<file path="src/rtl/led_pattern_gen.sv">
// LED pattern generator: eight animated patterns stepped by a speed-scaled divider,
// with pause, invert, glitch-free mode switching and tick/wrap status pulses.
module led_pattern_gen #(
    parameter int unsigned N_LEDS   = 10,
    parameter int unsigned DOT_W    = 2,
    parameter int unsigned DIV_BASE = 100000,
    parameter int unsigned SPEED_W  = 4
) (
    input  logic               clkin,
    input  logic               rst,
    input  logic [2:0]         mode,
    input  logic [SPEED_W-1:0] speed,
    input  logic               pause,
    input  logic               invert,
    output logic [N_LEDS-1:0]  led_out,
    output logic               tick,
    output logic               wrap
);

    localparam int unsigned PW = $clog2(N_LEDS + 1);
    localparam logic [PW-1:0] M_P = PW'(N_LEDS - DOT_W);
    localparam logic [PW-1:0] N_P = PW'(N_LEDS);
    localparam logic [15:0] SEED = 16'hACE1;
    localparam logic [15:0] TAPS = 16'hB400;
    localparam logic [N_LEDS-1:0] DOT  = N_LEDS'((1 << DOT_W) - 1);
    localparam logic [N_LEDS-1:0] EVEN = N_LEDS'(32'h5555_5555);

    typedef enum logic [2:0] {
        ModeScan, ModeDual, ModeFill, ModeBlink, ModeAlt, ModeChase, ModeCount, ModeRandom
    } mode_e;

    mode_e             active_mode, active_mode_d;
    logic [31:0]       div, div_d, limit;
    logic [PW-1:0]     pos, pos_d, level, level_d;
    logic              dir, dir_d, phase, phase_d;
    logic [N_LEDS-1:0] cnt, cnt_d, led_d;
    logic [15:0]       lfsr, lfsr_d;
    logic              tick_d, wrap_d, step, switch_mode;

    // Returns {dir, value}; each endpoint is visited for exactly one step.
    function automatic logic [PW:0] bounce(input logic [PW-1:0] v, input logic d,
                                           input logic [PW-1:0] top);
        if (!d) return (v == top) ? {1'b1, top - 1'b1} : {1'b0, v + 1'b1};
        else    return (v == '0)  ? {1'b0, PW'(1)}      : {1'b1, v - 1'b1};
    endfunction

    function automatic logic [N_LEDS-1:0] pattern(input mode_e m, input logic [PW-1:0] p,
                                                  input logic [PW-1:0] l, input logic ph,
                                                  input logic [N_LEDS-1:0] c,
                                                  input logic [15:0] r);
        case (m)
            ModeScan:             return DOT << p;
            ModeDual:             return (DOT << p) | (DOT << (M_P - p));
            ModeFill, ModeChase:  return ~({N_LEDS{1'b1}} << l);
            ModeBlink:            return {N_LEDS{ph}};
            ModeAlt:              return ph ? ~EVEN : EVEN;
            ModeCount:            return c;
            default:              return r[N_LEDS-1:0];
        endcase
    endfunction

    always_comb begin
        limit         = 32'(DIV_BASE) * (32'(speed) + 32'd1);
        step          = !pause && (div >= limit - 32'd1);
        switch_mode   = mode_e'(mode) != active_mode;
        active_mode_d = active_mode;
        div_d         = div;
        pos_d         = pos;
        dir_d         = dir;
        level_d       = level;
        phase_d       = phase;
        cnt_d         = cnt;
        lfsr_d        = lfsr;
        tick_d        = 1'b0;
        wrap_d        = 1'b0;
        if (switch_mode) begin
            // Switch wins over a coincident step and is honoured while paused.
            active_mode_d = mode_e'(mode);
            div_d         = '0;
            pos_d         = '0;
            dir_d         = 1'b0;
            level_d       = '0;
            phase_d       = 1'b0;
            cnt_d         = '0;
            lfsr_d        = SEED;
        end else if (step) begin
            div_d  = '0;
            tick_d = 1'b1;
            case (active_mode)
                ModeScan, ModeDual: begin
                    {dir_d, pos_d} = bounce(pos, dir, M_P);
                    wrap_d = (pos_d == '0);
                end
                ModeFill: begin
                    {dir_d, level_d} = bounce(level, dir, N_P);
                    wrap_d = (level_d == '0);
                end
                ModeBlink, ModeAlt: begin
                    phase_d = ~phase;
                    wrap_d  = phase;
                end
                ModeChase: begin
                    level_d = (level == N_P) ? '0 : level + 1'b1;
                    wrap_d  = (level == N_P);
                end
                ModeCount: begin
                    cnt_d  = cnt + 1'b1;
                    wrap_d = &cnt;
                end
                default: begin
                    lfsr_d = {1'b0, lfsr[15:1]} ^ (lfsr[0] ? TAPS : 16'h0000);
                    wrap_d = (lfsr_d == SEED);
                end
            endcase
        end else if (!pause) begin
            div_d = div + 32'd1;
        end
        led_d = pattern(active_mode_d, pos_d, level_d, phase_d, cnt_d, lfsr_d)
                ^ {N_LEDS{invert}};
    end

    always_ff @(posedge clkin) begin
        if (rst) begin
            active_mode <= mode_e'(mode);
            div         <= '0;
            pos         <= '0;
            dir         <= 1'b0;
            level       <= '0;
            phase       <= 1'b0;
            cnt         <= '0;
            lfsr        <= SEED;
            led_out     <= '0;
            tick        <= 1'b0;
            wrap        <= 1'b0;
        end else begin
            active_mode <= active_mode_d;
            div         <= div_d;
            pos         <= pos_d;
            dir         <= dir_d;
            level       <= level_d;
            phase       <= phase_d;
            cnt         <= cnt_d;
            lfsr        <= lfsr_d;
            led_out     <= led_d;
            tick        <= tick_d;
            wrap        <= wrap_d;
        end
    end

endmodule
</file>
<file path="config.mk">
export PLATFORM = ihp-sg13g2
export DESIGN_NAME = led_pattern_gen
export DESIGN_NICKNAME = d
export VERILOG_FILES = /design/src/rtl/led_pattern_gen.sv
export SDC_FILE = /design/constraint.sdc
export NUM_CORES = 1
export LEC_CHECK = 0
export ABC_AREA = 1
export BUFFER_PORTS_ARGS = -buffer_cell sg13g2_buf_2
export CORE_UTILIZATION = 56
export CTS_CLUSTER_SIZE = 4
export DETAILED_ROUTE_END_ITERATION = 6
export PLACE_DENSITY_LB_ADDON = 0.15
export REMOVE_ABC_BUFFERS = 1
export SLEW_MARGIN = 20
export SYNTH_ARGS = -nofsm -noshare
export SYNTH_HDL_FRONTEND = slang
export SYNTH_SLANG_ARGS = --single-unit
</file>
<file path="constraint.sdc">
create_clock -name clkin -period 2.5 [get_ports clkin]
set_clock_uncertainty 0.1 [all_clocks]
set_input_delay 0.125 -clock clkin [delete_from_list [all_inputs] [get_ports clkin]]
set_output_delay 0.125 -clock clkin [all_outputs]
set_load 0.005 [all_outputs]
</file>
[Word level (Yosys, flattened, before mapping)]
Index checks and enable logic that the tools add are counted.
Storage, ports and cells
  logic and storage cells: 104
  output and inout bits: 12
  flip-flop bits (word level): 83
Cells by class
  mux-type cells: 36
  multiply operators: 1
  bitwise gates (word level): 7
  reductions and logical operators: 19
  shift operators: 3
  equality and inequality tests: 16
  add/sub/neg operators: 9
  magnitude comparators: 1
Operators by type and width (count)
  2-to-1 mux 10 bit: 7
  2-to-1 mux 5 bit: 12
  case mux 10 bit (6 select lines): 1
  adder 32 x 1 -> 32 bit, second input constant: 1
  greater-or-equal comparator 32 bit: 1
  2-to-1 mux 4 bit: 6
  subtractor 22 x 1 -> 23 bit, second input constant: 1
  << shifter 2 x 4 -> 10 bit, first input constant: 2
  equality test 3 bit, second input constant: 6
  multiplier 12 x 5 -> 17 bit, first input constant: 1
  equality test 16 bit, second input constant: 1
  zero test 4 bit: 4
  2-to-1 mux 16 bit: 1
  bitwise XOR 15 x 16 -> 16 bit: 1
  equality test 3 x 2 -> 1 bit, second input constant: 4
  adder 10 x 1 -> 10 bit, second input constant: 1
  inverter 10 bit: 1
  bitwise OR 10 bit: 1
  AND reduction 10 bit: 1
  << shifter 10 x 4 -> 10 bit, first input constant: 1
  bitwise XOR 10 bit: 1
  adder 4 x 1 -> 4 bit, second input constant: 2
  equality test 4 bit, second input constant: 2
  case mux 4 bit (2 select lines): 1
  18 further kinds: 32

[Longest topological paths before layout]
Gate-level depths: netlist of run 1.
  depth in word-level cells: 15
  gate-level depth with buffers: 35
  depth with buffers taken out: 33

[Least setup slack after synthesis of run 1]
Ideal clock, no wire load.
  path type: register to register
  start point: register div[0]
  end point: register div[31]
  arrival time: 2167 ps
  path buffers: 0
  slack: 113 ps
  stages on the path, launching flop included: 29
  required time: 2280 ps
  period minus slack after synthesis: 2387 ps
  cell sequence: dfrbpq_1 nand2_2 inv_2 nand3_1 nor3_2 nand3_1 nor2_2 nand2_2 nor2_2 nand2_2 nor2_2 nand2_2 nor2b_2 nand2_2 nor3_2 nand2_2 nor3_2 nand2_2 nor2b_2 nand2_2 nor2b_2 nand2_2 nor2_2 nand2_2 nor2_2 nand2_2 nor2_2 a21oi_2 nor2_2
On the way
  cells in the longest elaborated chain, start to end: 3
Ends and longest elaborated chain
  from (decl): RTL line 33  | logic [31:0] div, div_d, limit;
  from (signal assigned): RTL line 137  | div <= div_d;
  greater-or-equal comparator 32 bit: RTL line 64  | step = !pause && (div >= limit - 32'd1);
  logical AND 1 bit: RTL line 64
  OR reduction 3 bit (no line)
Parallel ways exist; a longest one is shown, timed or not.
A chain may end at the register's enable or synchronous reset.

[Final worst setup path of run 1]
Ends and elaborated chain as after synthesis.

==> results_dict.tcl, run 1 <==
set metrics [dict create \
    syn_area_per_cell_um2 12.6 \
    wl_metal3_um 7830 \
    violations "fanout limit, setup timing" \
    min_path_type "in -> reg" \
    grt_usage 0.103 \
    core_region_area_um2 17700 \
    ios 23 \
    die_area_um2 28600 \
    post-route-min-period_ps 2680 \
    io_buffers 22 \
    htreeDepth 4 \
    maxCapViolCount 0 \
    wire_per_inst_um 19.7 \
    hpwl_um 15500 \
    worstHoldStart "rst" \
    grt_max_degree 17 \
    die_w_um 169 \
    critPathRequiredTime_ps 2620 \
    synth_cells 801 \
    rr_worst_depth 29 \
    wl_metal2_um 12100 \
    power_mw 2.89 \
    critPathMaxFanout 3 \
    yosysUniqueCellTypes 32 \
    antenna_cells 0 \
    setup_viol 14 \
    drive_gt1_frac 0.183 \
    final_cell_mix "190 x buf_1, 115 x nor2_1, 110 x inv_1" \
    final_common_cell "buf_1" \
    grt_pass1_wl_um 34700 \
    numCtsBuffers 17 \
    r2r_start "div[0]$_SDFFE_PP0N_" \
    rsz0062_at_grt "true" \
    fmax_ghz 0.373 \
    drc 0 \
    cpMostUsedCell "nand2_2" \
    drv_slew 0 \
    critPathKind "reg -> reg" \
    max_slew_margin 0.759 \
    critPathBufInv 2 \
    holdPathStages 3 \
    drv_fanout 1 \
    path_clk_slew_ps 30 \
    grt_antenna_before_repair 0 \
    synth.cell_area_um2 10100 \
    via_per_inst 5.62 \
    tightest_slew_ps 604 \
    ys_seq_area_frac 0.404 \
    cpMaxStageDelayCell "dfrbpq_2" \
    dr_total_vias 6307 \
    cts.sinks 83 \
    ff2ff_setup_slack_ps -180 \
    rows 35 \
    taps 0 \
    cts_tree "done" \
    crit_family "simple AND/OR/NAND/NOR gates" \
    power_density_nw_per_um2 220 \
    min_to "cnt[6]$_SDFF_PP0_" \
    final_util 0.745 \
    drtPass1Iterations 5 \
    synth-seq-cells 83 \
    grt-ovfl-total 0 \
    gp_routability_congestion 0.483 \
    finalHoldViolations 0 \
    ir_worst_vdd_mv 2.91 \
    nNetsFinal 1122 \
    wl_metal4_um 2180 \
    die_y_um 169 \
    wl_um 22100 \
    area_growth_pct 30.6 \
    timing.rr.end "div[31]$_SDFFE_PP0N_" \
    outcome "finished, violations left" \
    end_kind "flop" \
    ant_nets 0 \
    cts_buffer_depth 2 \
    period_share 1.07 \
    root_buffer "buf_4" \
    start_kind "flop" \
    insertion_delay_ps 340 \
    crit_arrival_ps 2800 \
    start_util 0.570 \
    yosys_warnings 1 \
    initialDrtViolationCount 445 \
    p_leak_nw 353 \
    fin_ws_ps -178 \
    grt_pass1_vias 5869 \
    crit_start "div[0]$_SDFFE_PP0N_" \
    critPathMaxStageDelay_ps 190 \
]
[synthesized netlist by cell type, drive strengths merged]
| cell | count | area, um2 |
|---|---|---|
| tiehi | 1 | 7.26 |
| nand4 | 10 | 109 |
| a221oi | 1 | 14.5 |
| buf | 30 | 303 |
| a21oi | 45 | 419 |
| or2 | 2 | 18.1 |
| nor2 | 145 | 1100 |
| a22oi | 12 | 130 |
| nor2b | 20 | 210 |
| dfrbpq | 83 | 4070 |
| and2 | 2 | 18.1 |
| xnor2 | 12 | 174 |
| nand2 | 153 | 1200 |
| and3 | 4 | 50.8 |
| nor4 | 9 | 98.0 |
| a21o | 1 | 12.7 |
| nand2b | 18 | 174 |
| nand3 | 57 | 517 |
| xor2 | 2 | 29.0 |
| inv | 102 | 561 |
| o21ai | 41 | 372 |
| nor3 | 51 | 492 |
[routing by layer]
layer | vias up | global-route usage | share of wire
Metal5 | - | 0 | 0.0015
Metal4 | 8 | 0.00942 | 0.099
Metal1 | 3190 | - | -
Metal3 | 322 | 0.133 | 0.35
Metal2 | 2787 | 0.290 | 0.55
[worst max-delay path by stage]
stage	end	slack, ps	cells after the start
after floorplan	div[31]$_SDFFE_PP0N_	100	28
after global placement	led_out[3]$_SDFF_PP0_	-150	33
after detailed placement	led_out[3]$_SDFF_PP0_	-280	33
after CTS	div[31]$_SDFFE_PP0N_	-3	28
after global routing	div[31]$_SDFFE_PP0N_	-390	29
final	div[31]$_SDFFE_PP0N_	-180	29
[through the flow]
step	TNS, ps	instance area (um2)	setup slack [ps]	hold slack [ps]	instances
CTS	-2.66	12600	-2.66	14.9	1099
global placement	-928	11700	-152	160	1015
floorplan	0	10400	97.4	57.2	853
global route	-4750	13200	-386	10.4	1122
detailed placement	-2140	11700	-285	162	1015
finish	-1100	13200	-178	24.2	1122
[sequential cells by signal, indices dropped and copies added, names as in the netlist]
register     count
dir              1
active_mode      3
led_out         10
tick             1
wrap             1
level            4
div             32
cnt             10
pos              4
lfsr            16
phase            1
[worst register-to-register path: cells and delay by family (launching register included)]
kind	cells	stage delay, ps
AND/OR/NAND/NOR	26	2080
buffers and inverters	2	130
flip-flops	1	190
AO/OA/AOI/OAI	1	60
[report_power, final]
part	total (mW)	switching [mW]	internal, mW
Clock	0.880	0.381	0.498
Sequential	1.79	0.00431	1.79
Combinational	0.215	0.137	0.0776
[cell families (layout without fill, tap and decap cells)]
| group | count (synthesis) | count (layout) | share of synthesized area |
|---|---|---|---|
| AOI/OAI and AO/OA | 100 | 100 | 0.0942 |
| xor gates and xnor gates | 14 | 14 | 0.0202 |
| buffers and inverters | 132 | 371 | 0.0858 |
| DFF | 83 | 83 | 0.404 |
| other | 1 | 83 | 0.000721 |
| and+or+nand+nor | 471 | 471 | 0.395 |
[layout make-up]
type                            count  area, um2
Inverter                          102        564
Tie cell                           83        602
Timing Repair Buffer              239       1980
Clock inverter                     13       70.8
Sequential cell                    83       4080
Clock buffer                       17        392
Multi-Input combinational cell    585       5470
Fill cell                         837       4500
[repair_timing]
item	in CTS	in global routing
pin swaps	2	63
resized for setup	7	94
hold buffers	5	0
endpoints found under the setup margin	5	21
endpoints found under the hold margin	11	0
setup buffers	49	39
Note: power is estimated with default switching activity, not from simulation.
==> run 2, diff against run 1 <==
Settings changed: CORE_ASPECT_RATIO from default to 1.25.
==> results_dict.tcl, run 2 (synthesized netlist as in run 1, its figures left out) <==
set metrics [dict create \
    taps 0 \
    maxCapViolCount 0 \
    rsz0062_at_grt "true" \
    wl_um 21300 \
    ant_nets 0 \
    wl_metal4_um 2280 \
    placed_area_um2 11700 \
    wire_per_inst_um 19.3 \
    power_mw 3.43 \
    setup_tns_ps -254 \
    ff2ff_setup_slack_ps -110 \
    final_cell_mix "168 x buf_1, 116 x nor2_1, 109 x inv_1" \
    hpwl_um 15900 \
    pre_cts_slack_ps -284 \
    critPathKind "reg -> reg" \
    ios 23 \
    start_kind "flop" \
    post-route-min-period_ps 2610 \
    htreeDepth 4 \
    cts_buffer_depth 2 \
    insertion_delay_ps 300 \
    drc 0 \
    crit_arrival_ps 2690 \
    outcome "finished, violations left" \
    finalHoldViolations 0 \
    grt_max_degree 17 \
    grt-ovfl-total 0 \
    grt_usage 0.100 \
    core_region_area_um2 17600 \
    period_share 1.05 \
    ir_worst_vdd_mv 5.08 \
    cpMostUsedCell "nand2_2" \
    final_util 0.754 \
    reg_top3 "div x32, lfsr x16" \
    numCtsBuffers 17 \
    power_density_nw_per_um2 258 \
    end_kind "flop" \
    critPathRequiredTime_ps 2580 \
    rows 39 \
    drv_fanout 1 \
    drtPass1Iterations 5 \
    dr_total_vias 6201 \
    wl_metal3_um 7150 \
    grt_pass1_vias 5661 \
    critPathMaxFanout 2 \
    area_growth_pct 31.9 \
    final_common_cell "buf_1" \
    gp_routability_congestion 0.473 \
    start_util 0.572 \
    fin_ws_ps -114 \
    die_area_um2 28700 \
    drv_slew 0 \
    max_slew_margin 0.834 \
    via_per_inst 5.61 \
    cts.sinks 83 \
    die_w_um 155 \
    root_buffer "buf_8" \
    critPathMaxStageDelay_ps 190 \
    io_buffers 22 \
    fillers 797 \
    stdcell_area_um2 13300 \
    antenna_cells 0 \
    cts_tree "done" \
    top_register "div" \
    nNetsFinal 1106 \
    path_clk_slew_ps 30 \
    fmax_ghz 0.383 \
    tightest_slew_ps 415 \
    initialDrtViolationCount 501 \
    p_leak_nw 354 \
    violations "fanout limit, setup timing" \
    largest_register_ffs 32 \
    grt_pass1_wl_um 33500 \
    min_path_type "in -> reg" \
    wl_metal2_um 11900 \
    cpMaxStageDelayCell "dfrbpq_2" \
    die_y_um 185 \
    setup_viol 5 \
    grt_antenna_before_repair 0 \
    drive_gt1_frac 0.176 \
]
==> run 2: per-layer routing <==
metal / part of all wire / track usage
Metal5: 0 / 0
Metal4: 0.11 / 0.00655
Metal3: 0.34 / 0.121
Metal2: 0.56 / 0.296
==> run 2: final cells by class <==
type / count / area [um2] / share of cell area
multi-input combinational: 585 / 5400 / 0.406
inverter: 102 / 566 / 0.0426
timing repair buffer: 223 / 1820 / 0.137
sequential: 83 / 4070 / 0.307
clock buffer: 17 / 749 / 0.0564
tie: 83 / 602 / 0.0454
clock inverter: 13 / 70.8 / 0.00533
==> run 2: path summary, 6_finish.rpt <==
kind	from	endpoint	depth (start not counted)
max	div[1]$_SDFFE_PP0N_	div[31]$_SDFFE_PP0N_	28
min	rst	led_out[5]$_SDFF_PP0_	4
max reg2reg	div[1]$_SDFFE_PP0N_	div[31]$_SDFFE_PP0N_	28
min reg2reg	div[31]$_SDFFE_PP0N_	div[31]$_SDFFE_PP0N_	2
==> run 2: timing repair <==
| action | in CTS | in global routing |
|---|---|---|
| resized for setup | 15 | 68 |
| setup buffers | 19 | 35 |
| endpoints found under the hold margin | 6 | 0 |
| pin swaps | 9 | 38 |
| endpoints found under the setup margin | 9 | 18 |
| hold buffers | 5 | 0 |
==> run 2: power breakdown <==
group          internal, mW  switching [mW]
registers              1.79         0.00464
clock network         0.973           0.448
logic                0.0786           0.135
==> run 2: worst max-delay path, delay by kind of cell, from the launching register on <==
family,cells,cell delay [ps]
simple gates,26,2090
flops,1,190
compound gates,1,60
buf+inv,1,40
==> run 2: through the flow <==
step	std cells	hold slack, ps
detailed placement	1023	165
finish	1106	68.1
global route	1106	70.1
CTS	1077	55.1
floorplan	853	57.2
global placement	1023	164
==> run 3, diff against run 2 <==
Settings changed: RECOVER_POWER from default to 50.
==> results_dict.tcl, run 3 (synthesized netlist as in run 1, its figures left out) <==
set metrics [dict create \
    fin_ws_ps -110 \
    die_y_um 185 \
    drive_gt1_frac 0.162 \
    htreeDepth 4 \
    r2r_start "div[1]$_SDFFE_PP0N_" \
    setup_viol 5 \
    gp_routability_congestion 0.473 \
    max_slew_margin 0.815 \
    wire_per_inst_um 19.3 \
    cpMaxStageDelayCell "dfrbpq_2" \
    min_path_type "in -> reg" \
    ios 23 \
    holdPathStages 4 \
    reg_top3 "div x32, lfsr x16" \
    wl_metal4_um 2160 \
    final_cell_mix "183 x buf_1, 116 x nor2_1, 109 x inv_1" \
    io_buffers 22 \
    wl_metal2_um 12000 \
    cts.sinks 83 \
    multi_input_area_um2 5390 \
    grt-ovfl-total 0 \
    taps 0 \
    path_clk_slew_ps 30 \
    via_per_inst 5.60 \
    ff2ff_setup_slack_ps -110 \
    start_kind "flop" \
    drv_fanout 1 \
    area.sequential_um2 4070 \
    timing.rr.end "div[31]$_SDFFE_PP0N_" \
    tightest_slew_ps 465 \
    rsz0062_at_grt "true" \
    wl_um 21300 \
    fillers 806 \
    die_area_um2 28700 \
    crit_arrival_ps 2690 \
    root_buffer "buf_8" \
    violations "fanout limit, setup timing" \
    drv_slew 0 \
    grt_antenna_before_repair 0 \
    pre_cts_slack_ps -284 \
    cts_buffer_depth 2 \
    grt_pass1_wl_um 33500 \
    antenna_cells 0 \
    cts_tree "done" \
    period_share 1.04 \
    finalHoldViolations 0 \
    rows 39 \
    power_density_nw_per_um2 259 \
    rr_worst_depth 28 \
    grt_pass1_vias 5661 \
    post-route-min-period_ps 2610 \
    initialDrtViolationCount 475 \
    maxCapViolCount 0 \
    min_to "led_out[5]$_SDFF_PP0_" \
    ir_worst_vdd_mv 5.45 \
    ant_nets 0 \
    area_growth_pct 31.6 \
    critPathMaxFanout 2 \
    critPathKind "reg -> reg" \
    die_w_um 155 \
    end_kind "flop" \
    hpwl_um 15900 \
    top_register "div" \
    cpMostUsedCell "nand2_2" \
    final_common_cell "buf_1" \
    outcome "finished, violations left" \
    worstHoldStart "rst" \
    drtPass1Iterations 4 \
    wl_metal3_um 7160 \
    layout.cells.non_filler 1106 \
    critPathMaxStageDelay_ps 190 \
    grt_usage 0.100 \
    grt_max_degree 17 \
    start_util 0.572 \
    nNetsFinal 1106 \
    placed_cells 1023 \
    drc 0 \
    numCtsBuffers 17 \
    critPathRequiredTime_ps 2580 \
    dr_total_vias 6195 \
    p_leak_nw 353 \
    core_region_area_um2 17600 \
    largest_register_ffs 32 \
    insertion_delay_ps 300 \
    fmax_ghz 0.383 \
]
[run 3: cell types whose count changed in the layout (fill, tap and decap cells not counted)]
cell | previous run | this run
buf_1 | 168 | 183
buf_2 | 43 | 28
nand2_1 | 91 | 92
nand2_2 | 62 | 61
[run 3: power by group]
part / internal (mW) / total (mW) / switching, mW
sequential: 1.79 / 1.80 / 0.00449
clock: 0.974 / 1.42 / 0.450
combinational: 0.0760 / 0.211 / 0.135
total: 2.84 / 3.43 / 0.589
[run 3: layout make-up]
type / instances / area share
multi-input combinational: 585 / 0.407
inverter: 102 / 0.0427
clock buffer: 17 / 0.0566
tie: 83 / 0.0455
sequential: 83 / 0.307
timing repair buffer: 223 / 0.135
clock inverter: 13 / 0.00534
[run 3: layer usage]
layer	part of all wire	global-route usage
Metal4	0.10	0.00655
Metal5	0.00014	0
Metal3	0.34	0.121
Metal2	0.56	0.296
[run 3: worst max-delay path by stage]
stage	start	to	slack, ps	depth (start not counted)
4_1_cts	div[2]$_SDFFE_PP0N_	div[31]$_SDFFE_PP0N_	2	27
3_5_place_dp	speed[0]	led_out[3]$_SDFF_PP0_	-280	32
3_3_place_gp	speed[1]	led_out[3]$_SDFF_PP0_	-170	32
5_1_grt	div[1]$_SDFFE_PP0N_	div[31]$_SDFFE_PP0N_	-310	28
2_1_floorplan	div[0]$_SDFFE_PP0N_	div[31]$_SDFFE_PP0N_	100	28
6_report	div[1]$_SDFFE_PP0N_	div[31]$_SDFFE_PP0N_	-110	28
[run 3: metrics by stage]
step	TNS, ps	utilization	area, um2	power (mW)	hold slack, ps
after floorplan	0	-	10400	1.93	57.2
after global placement	-1080	0.665	11700	2.00	164
after detailed placement	-2310	0.665	11700	2.00	165
after CTS	0	0.727	12800	3.44	55.1
after global routing	-3150	0.752	13200	3.53	70.1
final	-244	0.752	13200	3.43	68.2
[run 3: worst max-delay path, delay by kind of cell (launching register included)]
family	cells	cell delay [ps]
and+or+nand+nor	26	2090
DFF	1	190
AOI/OAI and AO/OA	1	60
buffers and inverters	1	40
[run 3: repair_timing]
action / CTS / global route
setup buffers: 19 / 35
endpoints found under the hold margin: 6 / 0
resized for setup: 15 / 68
hold buffers: 5 / 0
setup endpoints to repair: 9 / 18
pin swaps: 9 / 38
